This run uses the ASAP7 PDK with modified .lib files. The gates' delay, capacitance and power values were changed, so the results differ from those of the original ASAP7. The other PDK files (.lef, .gds, wire RC) are unchanged.

$ cat src/rtl/agen_split_stage.sv
// Address-generation output stage: adds displacement to the SIB address, registers the
// linear address toward memory, and splits 8-byte-line-crossing accesses into two pieces.
module agen_split_stage #(
  parameter int unsigned TAG_W = 4
) (
  input  logic             clk,
  input  logic             reset,
  input  logic             flush,
  input  logic             in_valid,
  output logic             in_ready,
  input  logic [31:0]      sib_addr,
  input  logic [31:0]      disp,
  input  logic             disp_en,
  input  logic [1:0]       opsize,
  input  logic [TAG_W-1:0] in_tag,
  output logic             out_valid,
  input  logic             out_ready,
  output logic [31:0]      out_addr,
  output logic [7:0]       out_be,
  output logic             out_first,
  output logic             out_last,
  output logic [TAG_W-1:0] out_tag
);

  typedef enum logic [1:0] {
    EMPTY  = 2'd0,
    HOLD   = 2'd1,
    SPLIT1 = 2'd2
  } state_t;

  state_t state, state_n;

  logic             valid_n;
  logic [31:0]      addr_n;
  logic [7:0]       be_n;
  logic             first_n, last_n;
  logic [TAG_W-1:0] tag_n;
  logic [31:0]      sec_addr, sec_addr_n;
  logic [7:0]       sec_be, sec_be_n;

  logic [31:0] lin;
  logic [3:0]  size;
  logic [2:0]  off;
  logic [3:0]  end_pos;
  logic        split;
  logic [7:0]  size_mask;
  logic [7:0]  be_single, be_first, be_second;
  logic [2:0]  sec_sh;
  logic [31:0] next_line;
  logic        accept;

  // Address arithmetic and piece encoding for the incoming access
  always_comb begin
    lin       = sib_addr + (disp_en ? disp : 32'd0);
    size      = 4'd1 << opsize;
    off       = lin[2:0];
    end_pos   = 4'(off) + size;
    split     = (end_pos > 4'd8);
    case (opsize)
      2'b00:   size_mask = 8'h01;
      2'b01:   size_mask = 8'h03;
      2'b10:   size_mask = 8'h0F;
      default: size_mask = 8'hFF;
    endcase
    be_single = size_mask << off;
    be_first  = 8'hFF << off;
    sec_sh    = 3'(end_pos - 4'd8);
    be_second = (8'd1 << sec_sh) - 8'd1;
    next_line = {lin[31:3] + 29'd1, 3'b000};
  end

  assign in_ready = (state == EMPTY) || ((state == HOLD) && out_ready);
  assign accept   = in_valid && in_ready && !flush;

  // Next-state and next-output logic
  always_comb begin
    state_n    = state;
    valid_n    = out_valid;
    addr_n     = out_addr;
    be_n       = out_be;
    first_n    = out_first;
    last_n     = out_last;
    tag_n      = out_tag;
    sec_addr_n = sec_addr;
    sec_be_n   = sec_be;

    if (flush) begin
      state_n = EMPTY;
      valid_n = 1'b0;
    end else begin
      case (state)
        SPLIT1: begin
          if (out_ready) begin
            state_n = HOLD;
            addr_n  = sec_addr;
            be_n    = sec_be;
            first_n = 1'b0;
            last_n  = 1'b1;
          end
        end
        HOLD: begin
          if (out_ready && !accept) begin
            state_n = EMPTY;
            valid_n = 1'b0;
          end
        end
        default: ;
      endcase

      // Load a new access; only reachable from EMPTY or a draining HOLD
      if (accept) begin
        state_n    = split ? SPLIT1 : HOLD;
        valid_n    = 1'b1;
        addr_n     = lin;
        be_n       = split ? be_first : be_single;
        first_n    = 1'b1;
        last_n     = !split;
        tag_n      = in_tag;
        sec_addr_n = next_line;
        sec_be_n   = be_second;
      end
    end
  end

  always_ff @(posedge clk or posedge reset) begin
    if (reset) begin
      state     <= EMPTY;
      out_valid <= 1'b0;
      out_addr  <= 32'd0;
      out_be    <= 8'd0;
      out_first <= 1'b0;
      out_last  <= 1'b0;
      out_tag   <= '0;
      sec_addr  <= 32'd0;
      sec_be    <= 8'd0;
    end else begin
      state     <= state_n;
      out_valid <= valid_n;
      out_addr  <= addr_n;
      out_be    <= be_n;
      out_first <= first_n;
      out_last  <= last_n;
      out_tag   <= tag_n;
      sec_addr  <= sec_addr_n;
      sec_be    <= sec_be_n;
    end
  end

endmodule

$ cat config.mk
export PLATFORM = asap7
export DESIGN_NAME = agen_split_stage
export DESIGN_NICKNAME = d
export VERILOG_FILES = /design/src/rtl/agen_split_stage.sv
export SDC_FILE = /design/constraint.sdc
export NUM_CORES = 1
export LEC_CHECK = 0
export BUFFER_PORTS_ARGS = -buffer_cell BUFx2_ASAP7_75t_R
export CORE_ASPECT_RATIO = 0.6
export CORE_MARGIN = 0.5
export CORE_UTILIZATION = 50
export CORNER = TC
export CTS_BUF_LIST = BUFx16f_ASAP7_75t_R
export CTS_CLUSTER_SIZE = 28
export DETAILED_ROUTE_END_ITERATION = 8
export GPL_ROUTABILITY_DRIVEN = 0
export GPL_TIMING_DRIVEN = 0
export PLACE_DENSITY = 0.74
export RECOVER_POWER = 25
export SLEW_MARGIN = 25
export SYNTH_ARGS = -nofsm -noshare
export SYNTH_HDL_FRONTEND = slang
export SYNTH_SLANG_ARGS = --single-unit
export TC_NLDM_LIB_FILES = /design/modified/asap7sc7p5t_AO_RVT_TT_nldm_211120.lib /design/modified/asap7sc7p5t_INVBUF_RVT_TT_nldm_220122.lib /design/modified/asap7sc7p5t_OA_RVT_TT_nldm_211120.lib /design/modified/asap7sc7p5t_SIMPLE_RVT_TT_nldm_211120.lib /design/modified/asap7sc7p5t_SEQ_RVT_TT_nldm_220123.lib
$ cat constraint.sdc
# times in ps, capacitances in fF
create_clock -name clk -period 1200 [get_ports clk]
set_input_delay 60 -clock clk [delete_from_list [all_inputs] [get_ports clk]]
set_output_delay 60 -clock clk [all_outputs]
set_load 1 [all_outputs]
$ cat asap7_excerpts/config.mk
# From asap7/config.mk (excerpt)
# The design's config.mk overrides what is set with ?=.
export DONT_USE_CELLS          = *x1p*_ASAP7* *xp*_ASAP7*
export DONT_USE_CELLS          += SDF* ICG*
export PLACE_DENSITY ?= 0.60
export MIN_ROUTING_LAYER       ?= M2
export MIN_CLK_ROUTING_LAYER   ?= M4
export MAX_ROUTING_LAYER       ?= M7
$ cat asap7_excerpts/tech.lef
# From asap7/lef/asap7_tech_1x_201209.lef (excerpt)
LAYER M2
  TYPE ROUTING ;
  DIRECTION HORIZONTAL ;
  WIDTH 0.018 ;
  PITCH 0.045 0.036 ;
END M2
LAYER M3
  TYPE ROUTING ;
  DIRECTION VERTICAL ;
  PITCH 0.036 ;
  WIDTH 0.018 ;
END M3
LAYER M4
  TYPE ROUTING ;
  DIRECTION HORIZONTAL ;
  PITCH 0.048 ;
  WIDTH 0.024 ;
END M4
LAYER M5
  TYPE ROUTING ;
  DIRECTION VERTICAL ;
  PITCH 0.048 ;
  WIDTH 0.024 ;
END M5
LAYER M6
  TYPE ROUTING ;
  DIRECTION HORIZONTAL ;
  PITCH 0.064 ;
  WIDTH 0.032 ;
END M6
LAYER M7
  TYPE ROUTING ;
  DIRECTION VERTICAL ;
  PITCH 0.064 ;
  WIDTH 0.032 ;
  TYPE ROUTING ;
  DIRECTION VERTICAL ;
END M7
# From asap7/lef/asap7sc7p5t_28_R_1x_220121a.lef (excerpt)
SITE asap7sc7p5t
  CLASS CORE ;
  SIZE 0.054 BY 0.270 ;
END asap7sc7p5t
$ cat asap7_excerpts/setRC.tcl
# From asap7/setRC.tcl (excerpt)
# kohm/um and fF/um, for estimates until the routed wires are extracted.
set_layer_rc -layer M2 -resistance 4.62311E-02 -capacitance 1.84542E-01
set_layer_rc -layer M3 -resistance 3.63251E-02 -capacitance 1.53955E-01
set_layer_rc -layer M4 -resistance 2.03083E-02 -capacitance 1.89434E-01
set_layer_rc -layer M5 -resistance 1.93005E-02 -capacitance 1.71593E-01
set_layer_rc -layer M6 -resistance 1.18619E-02 -capacitance 1.76146E-01
set_layer_rc -layer M7 -resistance 1.25311E-02 -capacitance 1.47030E-01
set_wire_rc -signal -resistance 3.23151E-02 -capacitance 1.73323E-01
set_wire_rc -clock -resistance 5.13971E-02 -capacitance 1.44549E-01
$ cat asap7_excerpts/modified/cells.lib
/* modified .lib (not the original values) */
/* An excerpt, not the whole library; the values are the modified ones that the flow read. It holds,
   for a selection of cell families, the type with the most instances after synthesis (run 1). Some
   cells of the worst setup path after synthesis (run 1) are included. Delay tables are given for
   some arcs of that path, cut to the rows and columns near its slews and loads. Of an arc's
   conditions, only those that set its delay on the path are kept. Further tables are examples, with
   their first few index points only. All files have the units and conditions of the first. Other
   cells, attributes and tables are omitted. */
/* /design/modified/asap7sc7p5t_AO_RVT_TT_nldm_211120.lib (modified) */
library (asap7sc7p5t_AO_RVT_TT_nldm_211120) {
  delay_model : table_lookup;
  capacitive_load_unit (1,ff);
  leakage_power_unit : "1pW";
  time_unit : "1ps";
  voltage_unit : "1V";
  nom_voltage : 0.7;
  lu_table_template (delay_template_7x7_x1) {
    variable_1 : input_net_transition;
    variable_2 : total_output_net_capacitance;
  }
  power_lut_template (power_template_7x7_x1) {
    variable_1 : input_transition_time;
    variable_2 : total_output_net_capacitance;
  }
  cell (AO21x1_ASAP7_75t_R) {
    area : 0.08748;
    leakage_power () {
      value : 168.653;
    }
    pin (Y) {
      direction : output;
      function : "(A1 * A2) + (B)";
      internal_power () {
        related_pin : "B";
        when : "(!A1 * !A2)";
        rise_power (power_template_7x7_x1) {
          index_1 ("5, 10");
          index_2 ("0.72, 1.44, 2.88");
          values ( \
            "0.0929862, 0.0967159, 0.0997694", \
            "0.089159, 0.092678, 0.0958438" \
          );
        }
      }
    }
    pin (A1) {
      direction : input;
      capacitance : 0.639429;
    }
    pin (A2) {
      direction : input;
      capacitance : 0.655523;
    }
    pin (B) {
      direction : input;
      capacitance : 0.656348;
    }
  }
  cell (AOI211x1_ASAP7_75t_R) {
    area : 0.17496;
    pin (Y) {
      direction : output;
      function : "(!A1 * !B * !C) + (!A2 * !B * !C)";
      timing () {
        related_pin : "A1";
        timing_sense : negative_unate;
        timing_type : combinational;
        cell_fall (delay_template_7x7_x1) {
          index_1 ("20, 40, 80, 160");
          index_2 ("0.72, 1.44");
          values ( \
            "32.4455, 40.2697", \
            "39.8957, 48.4426", \
            "51.2261, 61.6985", \
            "68.169, 81.2153" \
          );
        }
      }
    }
    pin (A1) {
      direction : input;
      capacitance : 0.944555;
    }
    pin (A2) {
      direction : input;
      capacitance : 1.04082;
    }
    pin (B) {
      direction : input;
      capacitance : 1.01277;
    }
    pin (C) {
      direction : input;
      capacitance : 1.10882;
    }
  }
}
/* /design/modified/asap7sc7p5t_INVBUF_RVT_TT_nldm_220122.lib (modified) */
library (asap7sc7p5t_INVBUF_RVT_TT_nldm_211120) {
  lu_table_template (delay_template_7x7_x1) {
    variable_1 : input_net_transition;
    variable_2 : total_output_net_capacitance;
  }
  cell (BUFx2_ASAP7_75t_R) {
    area : 0.0729;
    leakage_power () {
      value : 282.402;
    }
    pin (Y) {
      direction : output;
      function : "A";
    }
    pin (A) {
      direction : input;
      capacitance : 0.496879;
    }
  }
  cell (BUFx3_ASAP7_75t_R) {
    area : 0.08748;
    pin (Y) {
      direction : output;
      function : "A";
      timing () {
        related_pin : "A";
        timing_sense : positive_unate;
        timing_type : combinational;
        cell_rise (delay_template_7x7_x1) {
          index_1 ("5, 10, 20");
          index_2 ("5.76, 11.52");
          values ( \
            "31.1893, 42.3731", \
            "33.685, 44.8814", \
            "38.2846, 49.3609" \
          );
        }
      }
    }
    pin (A) {
      direction : input;
      capacitance : 0.585519;
    }
  }
  cell (INVx1_ASAP7_75t_R) {
    area : 0.04374;
    leakage_power () {
      value : 65.4833;
    }
    pin (Y) {
      direction : output;
      function : "!A";
      timing () {
        related_pin : "A";
        timing_sense : negative_unate;
        timing_type : combinational;
        cell_fall (delay_template_7x7_x1) {
          index_1 ("80, 160, 320");
          index_2 ("1.44, 2.88");
          values ( \
            "41.7435, 58.426", \
            "54.9805, 78.0833", \
            "71.2781, 103.11" \
          );
        }
      }
    }
    pin (A) {
      direction : input;
      capacitance : 0.663323;
    }
  }
}
/* /design/modified/asap7sc7p5t_OA_RVT_TT_nldm_211120.lib (modified) */
library (asap7sc7p5t_OA_RVT_TT_nldm_211120) {
  lu_table_template (delay_template_7x7_x1) {
    variable_1 : input_net_transition;
    variable_2 : total_output_net_capacitance;
  }
  cell (OA211x2_ASAP7_75t_R) {
    area : 0.11664;
    leakage_power () {
      value : 378.686;
    }
    pin (Y) {
      direction : output;
      function : "(A1 * B * C) + (A2 * B * C)";
      timing () {
        related_pin : "A1";
        timing_sense : positive_unate;
        timing_type : combinational;
        cell_rise (delay_template_7x7_x1) {
          index_1 ("5, 10, 20");
          index_2 ("1.44, 2.88, 5.76");
          values ( \
            "42.7207, 49.5195, 60.8707", \
            "45.0088, 51.8161, 63.1539", \
            "50.0349, 56.8176, 68.122" \
          );
        }
      }
    }
    pin (A1) {
      direction : input;
      capacitance : 0.605234;
    }
    pin (A2) {
      direction : input;
      capacitance : 0.640966;
    }
    pin (B) {
      direction : input;
      capacitance : 0.488327;
    }
    pin (C) {
      direction : input;
      capacitance : 0.501523;
    }
  }
}
/* /design/modified/asap7sc7p5t_SIMPLE_RVT_TT_nldm_211120.lib (modified) */
library (asap7sc7p5t_SIMPLE_RVT_TT_nldm_211120) {
  lu_table_template (delay_template_7x7_x1) {
    variable_1 : input_net_transition;
    variable_2 : total_output_net_capacitance;
  }
  power_lut_template (power_template_7x7_x1) {
    variable_1 : input_transition_time;
    variable_2 : total_output_net_capacitance;
  }
  cell (AND2x2_ASAP7_75t_R) {
    area : 0.08748;
    leakage_power () {
      value : 405.92;
    }
    pin (Y) {
      direction : output;
      function : "(A * B)";
    }
    pin (A) {
      direction : input;
      capacitance : 0.555825;
    }
    pin (B) {
      direction : input;
      capacitance : 0.60527;
    }
  }
  cell (AND5x2_ASAP7_75t_R) {
    area : 0.2916;
    pin (Y) {
      direction : output;
      function : "(A * B * C * D * E)";
      timing () {
        related_pin : "D";
        timing_sense : positive_unate;
        timing_type : combinational;
        cell_rise (delay_template_7x7_x1) {
          index_1 ("40, 80, 160");
          index_2 ("5.76, 11.52, 23.04");
          values ( \
            "78.3549, 96.5997, 129.629", \
            "85.8218, 104.394, 137.599", \
            "96.3622, 115.146, 148.679" \
          );
        }
      }
    }
    pin (A) {
      direction : input;
      capacitance : 1.14703;
    }
    pin (B) {
      direction : input;
      capacitance : 1.09132;
    }
    pin (C) {
      direction : input;
      capacitance : 1.12449;
    }
    pin (D) {
      direction : input;
      capacitance : 1.08976;
    }
    pin (E) {
      direction : input;
      capacitance : 1.07517;
    }
  }
  cell (FAx1_ASAP7_75t_R) {
    area : 0.20412;
    pin (CON) {
      direction : output;
      function : "(!A * !B) + (!A * !CI) + (!B * !CI)";
      timing () {
        related_pin : "B";
        timing_sense : negative_unate;
        timing_type : combinational;
        when : "(!A * CI)";
        cell_rise (delay_template_7x7_x1) {
          index_1 ("10, 20");
          index_2 ("1.44, 2.88, 5.76");
          values ( \
            "50.1559, 70.7132, 111.173", \
            "55.9048, 76.4741, 117.138" \
          );
        }
      }
    }
    pin (SN) {
      direction : output;
      function : "(A * B * !CI) + (A * !B * CI) + (!A * B * CI) + (!A * !B * !CI)";
    }
    pin (A) {
      direction : input;
      capacitance : 1.91831;
    }
    pin (B) {
      direction : input;
      capacitance : 2.09655;
    }
    pin (CI) {
      direction : input;
      capacitance : 1.56918;
    }
  }
  cell (MAJx2_ASAP7_75t_R) {
    area : 0.13122;
    leakage_power () {
      value : 430.644;
    }
    pin (Y) {
      direction : output;
      function : "(A * B) + (A * C) + (B * C)";
    }
    pin (A) {
      direction : input;
      capacitance : 0.627499;
    }
    pin (B) {
      direction : input;
      capacitance : 1.1841;
    }
    pin (C) {
      direction : input;
      capacitance : 1.00696;
    }
  }
  cell (NAND2x1_ASAP7_75t_R) {
    area : 0.08748;
    leakage_power () {
      value : 251.81;
    }
    pin (Y) {
      direction : output;
      function : "(!A) + (!B)";
      timing () {
        related_pin : "A";
        timing_sense : negative_unate;
        timing_type : combinational;
        cell_rise (delay_template_7x7_x1) {
          index_1 ("20, 40, 80");
          index_2 ("1.44, 2.88");
          values ( \
            "37.509, 49.1762", \
            "50.6406, 64.2904", \
            "69.695, 87.9042" \
          );
        }
      }
    }
    pin (A) {
      direction : input;
      capacitance : 1.30704;
    }
    pin (B) {
      direction : input;
      capacitance : 1.30724;
    }
  }
  cell (NOR2x1_ASAP7_75t_R) {
    area : 0.08748;
    leakage_power () {
      value : 144.431;
    }
    pin (Y) {
      direction : output;
      function : "(!A * !B)";
      timing () {
        related_pin : "A";
        timing_sense : negative_unate;
        timing_type : combinational;
        cell_rise (delay_template_7x7_x1) {
          index_1 ("5, 10");
          index_2 ("0.72, 1.44, 2.88");
          values ( \
            "15.9534, 20.7761, 30.2768", \
            "18.538, 23.3987, 32.9488" \
          );
        }
      }
    }
    pin (A) {
      direction : input;
      capacitance : 1.20163;
    }
    pin (B) {
      direction : input;
      capacitance : 1.22062;
    }
  }
  cell (OR3x1_ASAP7_75t_R) {
    area : 0.08748;
    leakage_power () {
      value : 152.131;
    }
    pin (Y) {
      direction : output;
      function : "(A) + (B) + (C)";
      timing () {
        related_pin : "A";
        timing_sense : positive_unate;
        timing_type : combinational;
        cell_rise (delay_template_7x7_x1) {
          index_1 ("5, 10");
          index_2 ("0.72, 1.44, 2.88");
          values ( \
            "22.8841, 28.1478, 38.1508", \
            "25.7663, 31.02, 41.0389" \
          );
        }
      }
    }
    pin (A) {
      direction : input;
      capacitance : 0.786707;
    }
    pin (B) {
      direction : input;
      capacitance : 0.735572;
    }
    pin (C) {
      direction : input;
      capacitance : 0.735953;
    }
  }
  cell (TIEHIx1_ASAP7_75t_R) {
    area : 0.04374;
    leakage_power () {
      value : 1.48185;
    }
    pin (H) {
      direction : output;
      function : "1";
    }
  }
  cell (XNOR2x2_ASAP7_75t_R) {
    area : 0.16038;
    leakage_power () {
      value : 347.709;
    }
    pin (Y) {
      direction : output;
      function : "(A * B) + (!A * !B)";
      timing () {
        related_pin : "A";
        timing_sense : positive_unate;
        timing_type : combinational;
        when : "B";
        cell_rise (delay_template_7x7_x1) {
          index_1 ("5, 10, 20");
          index_2 ("1.44, 2.88, 5.76");
          values ( \
            "32.1755, 37.6056, 46.9308", \
            "33.872, 39.3013, 48.6284", \
            "37.1752, 42.5866, 51.8789" \
          );
        }
      }
      internal_power () {
        related_pin : "B";
        when : "!A";
        rise_power (power_template_7x7_x1) {
          index_1 ("5, 10, 20");
          index_2 ("1.44, 2.88, 5.76");
          values ( \
            "0.558248, 0.567183, 0.575963", \
            "0.553734, 0.562299, 0.570758", \
            "0.547088, 0.555653, 0.564593" \
          );
        }
      }
    }
    pin (A) {
      direction : input;
      capacitance : 1.16719;
    }
    pin (B) {
      direction : input;
      capacitance : 1.12842;
    }
  }
}
/* /design/modified/asap7sc7p5t_SEQ_RVT_TT_nldm_220123.lib (modified) */
library (asap7sc7p5t_SEQ_RVT_TT_nldm_220123) {
  lu_table_template (delay_template_7x7) {
    variable_1 : input_net_transition;
    variable_2 : total_output_net_capacitance;
  }
  power_lut_template (passive_power_template_7x1) {
    variable_1 : input_transition_time;
  }
  cell (DFFASRHQNx1_ASAP7_75t_R) {
    area : 0.37908;
    leakage_power () {
      value : 629.05;
    }
    pin (QN) {
      direction : output;
      function : "IQN";
      timing () {
        related_pin : "CLK";
        timing_sense : non_unate;
        timing_type : rising_edge;
        cell_rise (delay_template_7x7) {
          index_1 ("5, 10, 20");
          index_2 ("0.72, 1.44, 2.88");
          values ( \
            "75.9033, 83.5794, 96.2024", \
            "78.4558, 86.1295, 98.761", \
            "83.4218, 91.1211, 103.739" \
          );
        }
      }
    }
    pin (CLK) {
      direction : input;
      capacitance : 0.499931;
      internal_power () {
        when : "(!D * !RESETN * !SETN * !QN)";
        rise_power (passive_power_template_7x1) {
          index_1 ("5, 10, 20");
          values ( \
            "0.307066, 0.303724, 0.298112" \
          );
        }
      }
    }
    pin (D) {
      direction : input;
      capacitance : 0.606613;
    }
    pin (RESETN) {
      direction : input;
      capacitance : 0.798973;
    }
    pin (SETN) {
      direction : input;
      capacitance : 1.16581;
    }
    ff (IQN,IQNN) {
      clear : "!SETN";
      clocked_on : "CLK";
      next_state : "!D";
      preset : "!RESETN";
    }
  }
}
The following results are with the modified .lib, not the original.
* Cells and area after synthesis (run 1), for the excerpt's cell types
Instances and area:
- AO21x1 | count 108, total area 9.448 um^2
- INVx1 | count 103, total area 4.505 um^2
- DFFASRHQNx1 | count 85, total area 32.222 um^2
- AND2x2 | count 81, total area 7.086 um^2
- XNOR2x2 | count 67, total area 10.745 um^2
- OA211x2 | count 67, total area 7.815 um^2
- NAND2x1 | count 62, total area 5.424 um^2
- BUFx2 | count 62, total area 4.520 um^2
- NOR2x1 | count 39, total area 3.412 um^2
- OR3x1 | count 30, total area 2.624 um^2
- BUFx3 | count 18, total area 1.575 um^2
- AOI211x1 | count 9, total area 1.575 um^2
- MAJx2 | count 7, total area 0.919 um^2
- AND5x2 | count 2, total area 0.583 um^2
- FAx1 | count 1, total area 0.204 um^2
- TIEHIx1 | count 1, total area 0.044 um^2
- other types (33) | count 378, total area 45.810 um^2
- all cells | count 1120, total area 138.510 um^2

* Slew, load and delay along the worst setup path after synthesis (run 1)
Ideal clock, no wire load.
Start of the path: kind input to register, arrival at the input port 60.0 ps
Arcs:
- BUFx6f | arc A to Y, edges fall to fall, input slew 0.0 ps, fanout 10, load 10.19 fF, cell delay 27.2 ps
- BUFx12f | arc A to Y, edges fall to fall, input slew 23.1 ps, fanout 10, load 11.66 fF, cell delay 35.4 ps
- BUFx12f | arc A to Y, edges fall to fall, input slew 17.8 ps, fanout 10, load 8.51 fF, cell delay 31.2 ps
- BUFx3 | arc A to Y, edges fall to fall, input slew 14.8 ps, fanout 10, load 6.52 fF, cell delay 38.2 ps
- BUFx2 | arc A to Y, edges fall to fall, input slew 27.2 ps, fanout 10, load 6.54 fF, cell delay 50.8 ps
- BUFx2 | arc A to Y, edges fall to fall, input slew 37.5 ps, fanout 10, load 6.04 fF, cell delay 54.5 ps
- BUFx2 | arc A to Y, edges fall to fall, input slew 35.6 ps, fanout 10, load 7.30 fF, cell delay 56.6 ps
- AND2x2 | arc A to Y, edges fall to fall, input slew 41.3 ps, fanout 1, load 2.10 fF, cell delay 47.0 ps
- FAx1 | arc B to CON, edges fall to rise, input slew 18.0 ps, fanout 2, load 1.83 fF, cell delay 60.3 ps
- INVx1 | arc A to Y, edges rise to fall, input slew 93.4 ps, fanout 4, load 2.46 fF, cell delay 56.6 ps
- AO21x1 | arc A1 to Y, edges fall to fall, input slew 64.6 ps, fanout 3, load 2.78 fF, cell delay 77.8 ps
- NAND2x1 | arc A to Y, edges fall to rise, input slew 43.9 ps, fanout 2, load 1.58 fF, cell delay 53.8 ps
- AOI211x1 | arc A1 to Y, edges rise to fall, input slew 56.9 ps, fanout 1, load 1.11 fF, cell delay 49.7 ps
- AOI211x1 | arc C to Y, edges fall to rise, input slew 59.7 ps, fanout 3, load 3.05 fF, cell delay 75.4 ps
- AND5x2 | arc D to Y, edges rise to rise, input slew 103.4 ps, fanout 5, load 4.78 fF, cell delay 85.7 ps
- AND4x1 | arc D to Y, edges rise to rise, input slew 44.6 ps, fanout 1, load 0.59 fF, cell delay 47.7 ps
- BUFx3 | arc A to Y, edges rise to rise, input slew 19.4 ps, fanout 8, load 6.69 fF, cell delay 39.8 ps
- AND5x2 | arc A to Y, edges rise to rise, input slew 33.7 ps, fanout 7, load 5.41 fF, cell delay 65.6 ps
- AND4x2 | arc D to Y, edges rise to rise, input slew 47.1 ps, fanout 5, load 5.12 fF, cell delay 73.2 ps
- AO21x1 | arc A2 to Y, edges rise to rise, input slew 46.4 ps, fanout 1, load 1.19 fF, cell delay 51.5 ps
- AO31x2 | arc A2 to Y, edges rise to rise, input slew 28.7 ps, fanout 1, load 0.61 fF, cell delay 43.9 ps
End of the path: arrival time 1182.1 ps, data required time 1157.7 ps, setup slack -24.3 ps

The following results are with the modified .lib, not the original.
==> results of run 1 <==
-- routing by layer --
layer	vias to the layer above	share of wire, %	track usage [%]
M1	4223	-	-
M2	6266	42	34.5
M3	922	42	21.0
M4	114	14	3.73
M5	2	2.4	2.07
M6	0	0.092	0
M7	-	0	0
-- final timing paths --
path / start / endpoint / slack [ps] / depth (start not counted)
worst max-delay path: disp_en / sec_addr[31] / 40 / 21
worst min-delay path: in_tag[1] / out_tag[1] / 27 / 2
worst max register to register: state[0] / sec_addr[21] / 630 / 7
worst min register to register: sec_be[5] / sec_be[5] / 95 / 1
max in group asynchronous: reset / sec_addr[9] / 896 / 5
min in group asynchronous: reset / out_tag[1] / 35 / 3
-- final cells by class --
class	instances	area [um2]
Timing Repair Buffer	86	6.47
Sequential cell	85	32.2
Tap cell	94	2.74
Clock inverter	7	0.437
Fill cell	1518	117
Clock buffer	9	2.89
Tie cell	85	3.72
Multi-Input combinational cell	837	93.3
Buffer	92	8.33
Inverter	104	4.56
-- Yosys cell counts, types with 7 or more instances --
cell type,number
XNOR2x2,67
OA21x2,49
MAJx2,7
NAND2x1,62
XOR2x2,32
OR2x2,26
BUFx2,62
AO221x1,10
OR3x1,30
AOI211x1,9
AND3x1,63
DFFASRHQNx1,85
NAND3x1,7
AND4x1,16
NOR3x1,9
OAI21x1,33
AND5x1,18
OR4x1,19
INVx1,103
AO32x1,13
OA31x2,7
NOR2x1,39
BUFx3,18
AOI21x1,25
AND2x2,81
OA211x2,67
AO21x1,108
-- worst max-delay path: cells and delay by family --
family	cells	cell delay [ps]
adders and majority gates	1	64
and+or+nand+nor	6	349
buffers and inverters	9	419
AOI/OAI and AO/OA	4	233
xor gates and xnor gates	1	56
-- sequential cells by signal, indices dropped and copies added, names as in the netlist --
register,count
sec_addr,29
out_be,8
out_tag,4
out_first,1
out_valid,1
state,2
out_last,1
sec_be,7
out_addr,32
-- per-stage QoR --
stage	hold slack, ps	setup slack [ps]
floorplan	80.0	2.75
global placement	92.3	-109
detailed placement	75.0	-114
CTS	19.4	28.5
global route	26.6	5.23
finish	27.0	39.6
-- cell families after synthesis --
logic type / synth area share, %
adders and majority gates: 0.811
other: 0.0316
AOI/OAI and AO/OA: 29.0
and+or+nand+nor: 26.1
xor gates and xnor gates: 11.5
buffers and inverters: 9.34
DFF: 23.3
-- repair_timing --
action                     CTS  global route
gates cloned                 0             0
gates resized for setup      0             1
setup endpoints to repair    5             3
hold endpoints to repair     8             0
setup buffers                3             0
hold buffers                 1             0
pin swaps                    2             1
-- report_power, final --
part	total [W]	switching, W	internal [W]
Combinational	0.000198	0.0000930	0.000105
Sequential	0.000128	0.0000134	0.000114
Clock	0.000125	0.0000359	0.0000895
==> reports/results.tsv, run 1 <==
stage	metric	value	unit
global_routing	GR Util All Layers	12.5	%
route	wl on M2	1360	um
critical_path	CP max stage cell	AO21x2	
floorplan	Initial Util	50.9	%
placed_design	post-DP HPWL	2660	um
sta	Final Max Slew Viols	0	
finish	nets	1377	
route	Routed WL	3270	um
finish	Inserted Diodes	0	
floorplan	die height	13.9	um
placed_design	port buffer count	78	
floorplan	die width	22.5	um
pwr	leakage power	237	nW
global_routing	number of global-route vias before repair	9796	
floorplan	I/O pins	124	
critical_path	Crit. End Element	register	
sta	RSZ-0062 raised after global routing	no	
sta	Layout Skew	4.47	ps
clock_network	CTS root buf	BUFx16f	
critical_path	CP Class	input pin to register	
route	M3 WL	1370	um
critical_path	Critical Path RT	1238	ps
pwr	VDD IR max	2.07	mV
finish	Final Util	56.9	%
logic_synthesis	Synth area leader	DFFASRHQNx1	
route	TritonRoute pass-1 iters	4	
route	wire length per cell	2.34	um
route	DRC violations left	0	
logic_synthesis	Synth cell types	49	
critical_path	Critical Path Most Common Cell	BUFx3	
logic_synthesis	Mapped Area	139	um2
sta	worst slew pin tran	157	ps
critical_path	CP peak stage delay	81	ps
job	Max Cap Violations	0	
outcome	outcome	finished, final reports clean	
clock_network	Clock transition at path regs	17	ps
placed_design	Post-DP Area	152	um2
finish	Non-Filler Instances	1399	
placed_design	Placed Cells incl. Taps	1380	
clock_network	worst-skew pair later-pin latency	70	ps
clock_network	TritonCTS buffer count	9	
logic_synthesis	syn_area_per_cell	0.124	um2
logic_synthesis	fraction of the yosys area taken by sequential cells	23.3	%
sta	TNS Setup	0	ps
global_routing	Congestion Overflow GR	0	
route	average via count per standard cell	8.24	
critical_path	sequence of cells on the critical path	BUFx6f -> BUFx12f -> BUFx12f -> BUFx3 -> BUFx3 -> BUFx3 -> AND2x2 -> FAx1 -> INVx1 -> AO21x2 -> BUFx3 -> AO211x2 -> AND3x1 -> XNOR2x2 -> AND5x2 -> AND4x1 -> BUFx3 -> AND5x2 -> AND4x2 -> AO21x1 -> AO31x2	
route	DR iter-0 viols	340	
floorplan	number of cell rows	47	
clock_network	H-tree Lvls	3	
critical_path	CP max FO	19	
critical_path	startpoint class of the critical path	input pin	
global_routing	first-pass GRT wire length	5020	um
clock_network	CTS tree	done	
route	post-route ant nets	0	
logic_synthesis	Mapped Cells	1120	
logic_synthesis	total of warnings raised by yosys	1	
sta	Tmin final	1160	ps
logic_synthesis	fraction of registers with async set/reset	100	%
global_routing	largest net degree at the start of global routing	24	
floorplan	core area	272	um2
critical_path	WP data arrival	1199	ps
sta	worst rel slew slack	50.9	%
sta	period utilization	96.7	%
logic_synthesis	top post-synthesis cells by area	DFFASRHQNx1, XNOR2x2, AO21x1	
logic_synthesis	Main synth FF type	DFFASRHQNx1	
finish	share of cells above drive strength 1	42.8	%
pwr	PwrDens	2910	nW/um2
route	M4 routed WL	462	um
sta	f_max	862	MHz
finish	Layout area overhead	11.7	%
finish	most common cell after layout, fill and taps aside	BUFx2	
floorplan	Die Area	312	um2
clock_network	Clock Tree Buf Depth	2	
clock_network	CTS sink count	85	
route	via count	11500	
logic_synthesis	Synth Register Bits	85	
sta	final setup vio count	0	
finish	fin area	155	um2
sta	Fin. Hold Viols	0	
logic_synthesis	Synth top area share	23.3	%
pwr	total power	0.000451	W
min_path	Hold Crit Class	input pin to register	
finish	most frequent cells in the layout	BUFx2, AO21x1, INVx1, DFFASRHQNx1, TIEHIx1	
(Power assumes the default switching activity.)
==> run 2: changes to the inputs <==
--- a/config.mk
+++ b/config.mk
@@ -10,13 +10,13 @@
 export CORE_MARGIN = 0.5
 export CORE_UTILIZATION = 50
 export CORNER = TC
-export CTS_BUF_LIST = BUFx16f_ASAP7_75t_R
 export CTS_CLUSTER_SIZE = 28
 export DETAILED_ROUTE_END_ITERATION = 8
 export GPL_ROUTABILITY_DRIVEN = 0
 export GPL_TIMING_DRIVEN = 0
 export PLACE_DENSITY = 0.74
 export RECOVER_POWER = 25
+export SKIP_LAST_GASP = 1
 export SLEW_MARGIN = 25
 export SYNTH_ARGS = -nofsm -noshare
 export SYNTH_HDL_FRONTEND = slang
The following results are with the modified .lib, not the original.
==> run 2 against run 1 <==
Compared with the run above: clock power fell by 31%; worst setup slack gained 18 ps; final area fell by 0.70%; total power shrank 8.9%; wire length shrank 0.46%; sequential power barely moved; combinational power about the same; first-iteration DRC count rose by 7.6%; count of clock-buffer cells in the layout rose by 4; core utilization down 0.40 points; fmax up 1.5%; sequential cell count is the same; critical path type unchanged; largest power group unchanged.
==> reports/results.tsv, run 2 (same netlist as run 1, synthesis figures left out) <==
stage	metric	value	unit	change
outcome	outcome	finished, final reports clean		
sta	Tmin final	1143	ps	-17.5 ps
critical_path	sequence of cells on the critical path	BUFx6f -> BUFx12f -> BUFx12f -> BUFx3 -> BUFx3 -> BUFx3 -> AND3x1 -> FAx1 -> INVx1 -> OA211x2 -> AOI21x1 -> AO21x2 -> AOI211x1 -> AND5x2 -> AND4x1 -> BUFx3 -> AND5x2 -> AND4x2 -> AO21x1 -> AO31x2		
sta	Layout Skew	4.41	ps	-0.0636 ps
clock_network	CTS root buf	BUFx8		
placed_design	port buffer count	78		unchanged
sta	WHS	13.1	ps	-13.9 ps
finish	most frequent cells in the layout	BUFx2, AO21x1, INVx1, DFFASRHQNx1, TIEHIx1		
route	DR iter-0 viols	366		+7.6%
route	wl on M2	1350	um	-0.81%
pwr	PwrDens	2670	nW/um2	-8.3%
critical_path	Critical Path Most Common Cell	BUFx3		
route	via count	11500		-0.39%
pwr	leakage power	232	nW	-1.8%
finish	Largest regs	out_addr (32), sec_addr (29), out_be (8)		
global_routing	GR Util All Layers	12.5	%	about the same
route	TritonRoute pass-1 iters	4		unchanged
sta	worst rel slew slack	50.9	%	about the same
route	Routed WL	3260	um	-0.46%
sta	period utilization	95.2	%	-1.5 points
global_routing	first-pass GRT wire length	5030	um	about the same
floorplan	Initial Util	50.9	%	unchanged
route	M3 WL	1360	um	-0.66%
critical_path	CP peak stage delay	85	ps	+4 ps
finish	Inserted Diodes	0		unchanged
pwr	VDD IR max	1.18	mV	-43%
clock_network	H-tree Lvls	3		unchanged
global_routing	number of global-route vias before repair	9802		+0.061%
min_path	Hold Crit Class	input pin to register		
floorplan	number of cell rows	47		unchanged
finish	Filler Cell Count	1523		+0.33%
sta	final setup vio count	0		unchanged
critical_path	startpoint class of the critical path	input pin		
sta	worst slew pin tran	157	ps	-0.119 ps
placed_design	Post-DP Area	152	um2	unchanged
sta	setup ws final	57.1	ps	+17.5 ps
critical_path	Crit. End Element	register		
sta	Final Max Slew Viols	0		unchanged
placed_design	worst slack at placement	-114	ps	unchanged
route	wire length per cell	2.33	um	-0.46%
finish	fin area	154	um2	-0.70%
sta	Fin. Hold Viols	0		unchanged
critical_path	crit path buf inv count	8		-1
floorplan	die width	22.5	um	unchanged
finish	share of cells above drive strength 1	43.0	%	+0.23 points
critical_path	WP data arrival	1196	ps	-3 ps
finish	most common cell after layout, fill and taps aside	BUFx2		
placed_design	post-DP HPWL	2660	um	unchanged
floorplan	die height	13.9	um	unchanged
critical_path	Critical Path RT	1253	ps	+15 ps
clock_network	CTS sink count	85		unchanged
sta	RSZ-0062 raised after global routing	no		
finish	Largest register FFs	32		unchanged
clock_network	Clock transition at path regs	25	ps	+8 ps
clock_network	worst-skew pair later-pin latency	81	ps	+10 ps
floorplan	I/O pins	124		unchanged
clock_network	Clock Tree Buf Depth	2		unchanged
critical_path	CP Class	input pin to register		
critical_path	CP max stage cell	AND5x2		
critical_path	CP max FO	19		unchanged
floorplan	Die Area	312	um2	unchanged
finish	Largest Register	out_addr		
route	average via count per standard cell	8.21		-0.39%
sta	f_max	875	MHz	+1.5%
route	M4 routed WL	470	um	+1.7%
clock_network	TritonCTS buffer count	9		unchanged
finish	nets	1377		unchanged
global_routing	Congestion Overflow GR	0		unchanged
sta	TNS Setup	0	ps	unchanged
critical_path	Top delay family on crit path	buffers and inverters		
global_routing	largest net degree at the start of global routing	24		unchanged
floorplan	core area	272	um2	unchanged
job	Max Cap Violations	0		unchanged
finish	Layout area overhead	10.9	%	
route	DRC violations left	0		unchanged
clock_network	CTS tree	done		
finish	Final Util	56.5	%	-0.40 points
route	post-route ant nets	0		unchanged
## run 2: what timing repair did
action | in CTS | in global routing
setup endpoints to repair | 3 | 7
setup buffers | 3 | 0
hold endpoints to repair | 8 | 0
resized for setup | 0 | 1
hold buffers | 1 | 0
pin swaps | 2 | 1
## run 2: layout make-up
| cell class | count | area [um2] | area share, % |
|---|---|---|---|
| Clock inverter | 3 | 0.248 | 0.161 |
| Clock buffer | 13 | 2.00 | 1.30 |
| Tie cell | 85 | 3.72 | 2.42 |
| Tap cell | 94 | 2.74 | 1.78 |
| Timing Repair Buffer | 86 | 6.47 | 4.21 |
| Buffer | 92 | 8.33 | 5.42 |
| Inverter | 104 | 4.56 | 2.97 |
| Multi-Input combinational cell | 837 | 93.3 | 60.8 |
| Sequential cell | 85 | 32.2 | 21.0 |
## run 2: worst reg2reg max path: stages, from the launching register on
cell         delay [ps]
DFFASRHQNx1         108
OR2x2                65
INVx1                22
OR3x1                94
BUFx2                77
BUFx2                72
NAND2x1              51
OA21x2               47
## run 2: routing by layer
| metal | share of wire (%) | GRT usage (%) |
|---|---|---|
| M2 | 41 | 34.8 |
| M3 | 42 | 20.8 |
| M4 | 14 | 3.60 |
| M5 | 2.4 | 2.11 |
| M6 | 0 | 0 |
| M7 | 0 | 0 |
## run 2: metrics by stage
step,cells,power (W)
2_1_floorplan,1204,0.000287
3_3_place_gp,1376,0.000324
3_5_place_dp,1380,0.000327
4_1_cts,1400,0.000412
5_1_grt,1399,0.000422
6_report,1399,0.000411
## run 2: path summary, 6_finish.rpt
| path | endpoint | from | slack [ps] | depth (start not counted) |
|---|---|---|---|---|
| worst max-delay path | sec_addr[31] | disp_en | 57 | 20 |
| worst max register to register | sec_addr[21] | state[0] | 637 | 7 |
| worst min-delay path | out_tag[1] | in_tag[1] | 13 | 2 |
| worst min register to register | sec_be[5] | sec_be[5] | 95 | 1 |
| max in group asynchronous | out_be[0] | reset | 908 | 5 |
| min in group asynchronous | out_tag[1] | reset | 22 | 3 |
## run 2: power by group
group / leakage (nW) / total [W] / switching, W / internal [W]
combinational: 194 / 0.000198 / 0.0000929 / 0.000105
clock: 5.83 / 0.0000858 / 0.0000311 / 0.0000547
sequential: 32.4 / 0.000127 / 0.0000135 / 0.000114
total: 232 / 0.000411 / 0.000137 / 0.000273
==> run 3: changes to the inputs <==
--- a/config.mk
+++ b/config.mk
@@ -10,6 +10,7 @@
 export CORE_MARGIN = 0.5
 export CORE_UTILIZATION = 50
 export CORNER = TC
+export CTS_BUF_LIST = BUFx8_ASAP7_75t_R
 export CTS_CLUSTER_SIZE = 28
 export DETAILED_ROUTE_END_ITERATION = 8
 export GPL_ROUTABILITY_DRIVEN = 0
The following results are with the modified .lib, not the original.
==> run 3 against run 2 <==
Compared with the run above: sequential share of layout area barely moved; total power fell by 1.1%; worst setup slack improved by 0.66 ps; critical path depth is 1 higher; global-route usage barely moved; clock skew barely moved; count of clock-buffer cells in the layout is 3 lower; first-iteration DRC count down 7.7%; highest routed layer unchanged.
==> reports/results.tsv, run 3 (same netlist as run 1, synthesis figures left out) <==
stage	metric	value	unit	change
critical_path	startpoint class of the critical path	input pin		
floorplan	core area	272	um2	unchanged
pwr	total power	0.000406	W	-1.1%
finish	Layout area overhead	10.8	%	about the same
finish	Largest regs	out_addr (32), sec_addr (29), out_be (8)		
route	average via count per standard cell	8.20		-0.14%
critical_path	CP peak stage delay	81	ps	-4 ps
outcome	outcome	finished, final reports clean		
global_routing	first-pass GRT wire length	5020	um	about the same
sta	Layout Skew	4.43	ps	+0.0214 ps
clock_network	worst-skew pair later-pin latency	81	ps	about the same
route	TritonRoute pass-1 iters	4		unchanged
clock_network	Clock Tree Buf Depth	2		unchanged
pwr	leakage power	232	nW	-0.19%
finish	most common cell after layout, fill and taps aside	BUFx2		
finish	Largest Register	out_addr		
placed_design	post-DP HPWL	2660	um	unchanged
critical_path	crit path buf inv count	9		+1
critical_path	sequence of cells on the critical path	BUFx6f -> BUFx12f -> BUFx12f -> BUFx3 -> BUFx3 -> BUFx3 -> AND2x2 -> FAx1 -> INVx1 -> AO21x2 -> BUFx3 -> AO211x2 -> AND3x1 -> XNOR2x2 -> AND5x2 -> AND4x1 -> BUFx3 -> AND5x2 -> AND4x2 -> AO21x1 -> AO31x2		
global_routing	largest net degree at the start of global routing	24		unchanged
clock_network	H-tree Lvls	3		unchanged
critical_path	Top delay family on crit path	buffers and inverters		
min_path	Hold Crit Class	input pin to register		
critical_path	WP data arrival	1195	ps	about the same
sta	final setup vio count	0		unchanged
finish	nets	1377		unchanged
critical_path	CP max FO	19		unchanged
finish	Inserted Diodes	0		unchanged
route	DR iter-0 viols	338		-7.7%
placed_design	worst slack at placement	-114	ps	unchanged
pwr	PwrDens	2650	nW/um2	-0.99%
floorplan	number of cell rows	47		unchanged
floorplan	Die Area	312	um2	unchanged
clock_network	TritonCTS buffer count	9		unchanged
sta	worst slew pin tran	161	ps	+3.78 ps
critical_path	CP max stage cell	AO21x2		
critical_path	Critical Path RT	1253	ps	about the same
floorplan	die height	13.9	um	unchanged
finish	Largest register FFs	32		unchanged
sta	RSZ-0062 raised after global routing	no		
clock_network	CTS tree	done		
sta	WHS	13.5	ps	+0.389 ps
global_routing	GR Util All Layers	12.5	%	about the same
placed_design	Post-DP Area	152	um2	unchanged
sta	Tmin final	1142	ps	-0.663 ps
sta	worst rel slew slack	49.7	%	-1.2 points
global_routing	Congestion Overflow GR	0		unchanged
sta	period utilization	95.2	%	about the same
clock_network	CTS sink count	85		unchanged
floorplan	Initial Util	50.9	%	unchanged
route	wire length per cell	2.33	um	unchanged
sta	f_max	875	MHz	about the same
route	DRC violations left	0		unchanged
finish	most frequent cells in the layout	BUFx2, AO21x1, INVx1, DFFASRHQNx1, TIEHIx1		
clock_network	CTS root buf	BUFx8		
global_routing	number of global-route vias before repair	9805		+0.031%
floorplan	die width	22.5	um	unchanged
pwr	VDD IR max	1.18	mV	about the same
critical_path	Critical Path Most Common Cell	BUFx3		
route	post-route ant nets	0		unchanged
critical_path	CP Class	input pin to register		
floorplan	I/O pins	124		unchanged
finish	fin area	153	um2	about the same
route	via count	11500		-0.14%
sta	Fin. Hold Viols	0		unchanged
placed_design	port buffer count	78		unchanged
finish	Final Util	56.4	%	about the same
critical_path	Crit. End Element	register		
job	Max Cap Violations	0		unchanged
sta	setup ws final	57.8	ps	+0.663 ps
finish	share of cells above drive strength 1	42.8	%	-0.23 points
route	Routed WL	3260	um	unchanged
sta	Final Max Slew Viols	0		unchanged
clock_network	Clock transition at path regs	25	ps	about the same
run 3: worst paths after layout:
path / startpoint / to / slack, ps / depth (start not counted)
max: disp_en / sec_addr[31] / 58 / 21
min: in_tag[1] / out_tag[1] / 14 / 2
max reg2reg: state[0] / sec_addr[21] / 637 / 7
min reg2reg: sec_be[5] / sec_be[5] / 94 / 1
max in group asynchronous: reset / out_be[0] / 908 / 5
min in group asynchronous: reset / out_tag[1] / 22 / 3
run 3: per-layer routing:
layer / global-route usage, % / vias up / wire length, um
M7: 0 / - / 0
M4: 3.60 / 107 / 458
M3: 20.8 / 895 / 1350
M1: - / 4223 / -
M6: 0 / 0 / 0
M5: 2.11 / 0 / 77
M2: 34.7 / 6241 / 1370
run 3: timing repair:
action,in CTS,in global routing
hold endpoints to repair,8,0
endpoints found under the setup margin,3,7
gates resized for setup,0,1
setup buffers,3,0
hold buffers,1,0
pin swaps,2,1
run 3: where the power goes:
part           switching, W  internal [W]
Clock             0.0000312     0.0000502
Combinational     0.0000929      0.000105
Sequential        0.0000134      0.000114
run 3: layout make-up:
| type | count | area (um2) |
|---|---|---|
| clock inverters | 6 | 0.379 |
| fillers | 1525 | 119 |
| clock buffers | 10 | 1.75 |
| well taps | 94 | 2.74 |
| flip-flops and latches | 85 | 32.2 |
| inverters | 104 | 4.56 |
| multi-input cells | 837 | 93.3 |
| plain buffers | 92 | 8.33 |
| tie cells | 85 | 3.72 |
| repair buffers | 86 | 6.47 |
run 3: through the flow:
stage	std cells	TNS, ps
2_1_floorplan	1204	0
3_3_place_gp	1376	-912
3_5_place_dp	1380	-1010
4_1_cts	1400	0
5_1_grt	1399	0
6_report	1399	0
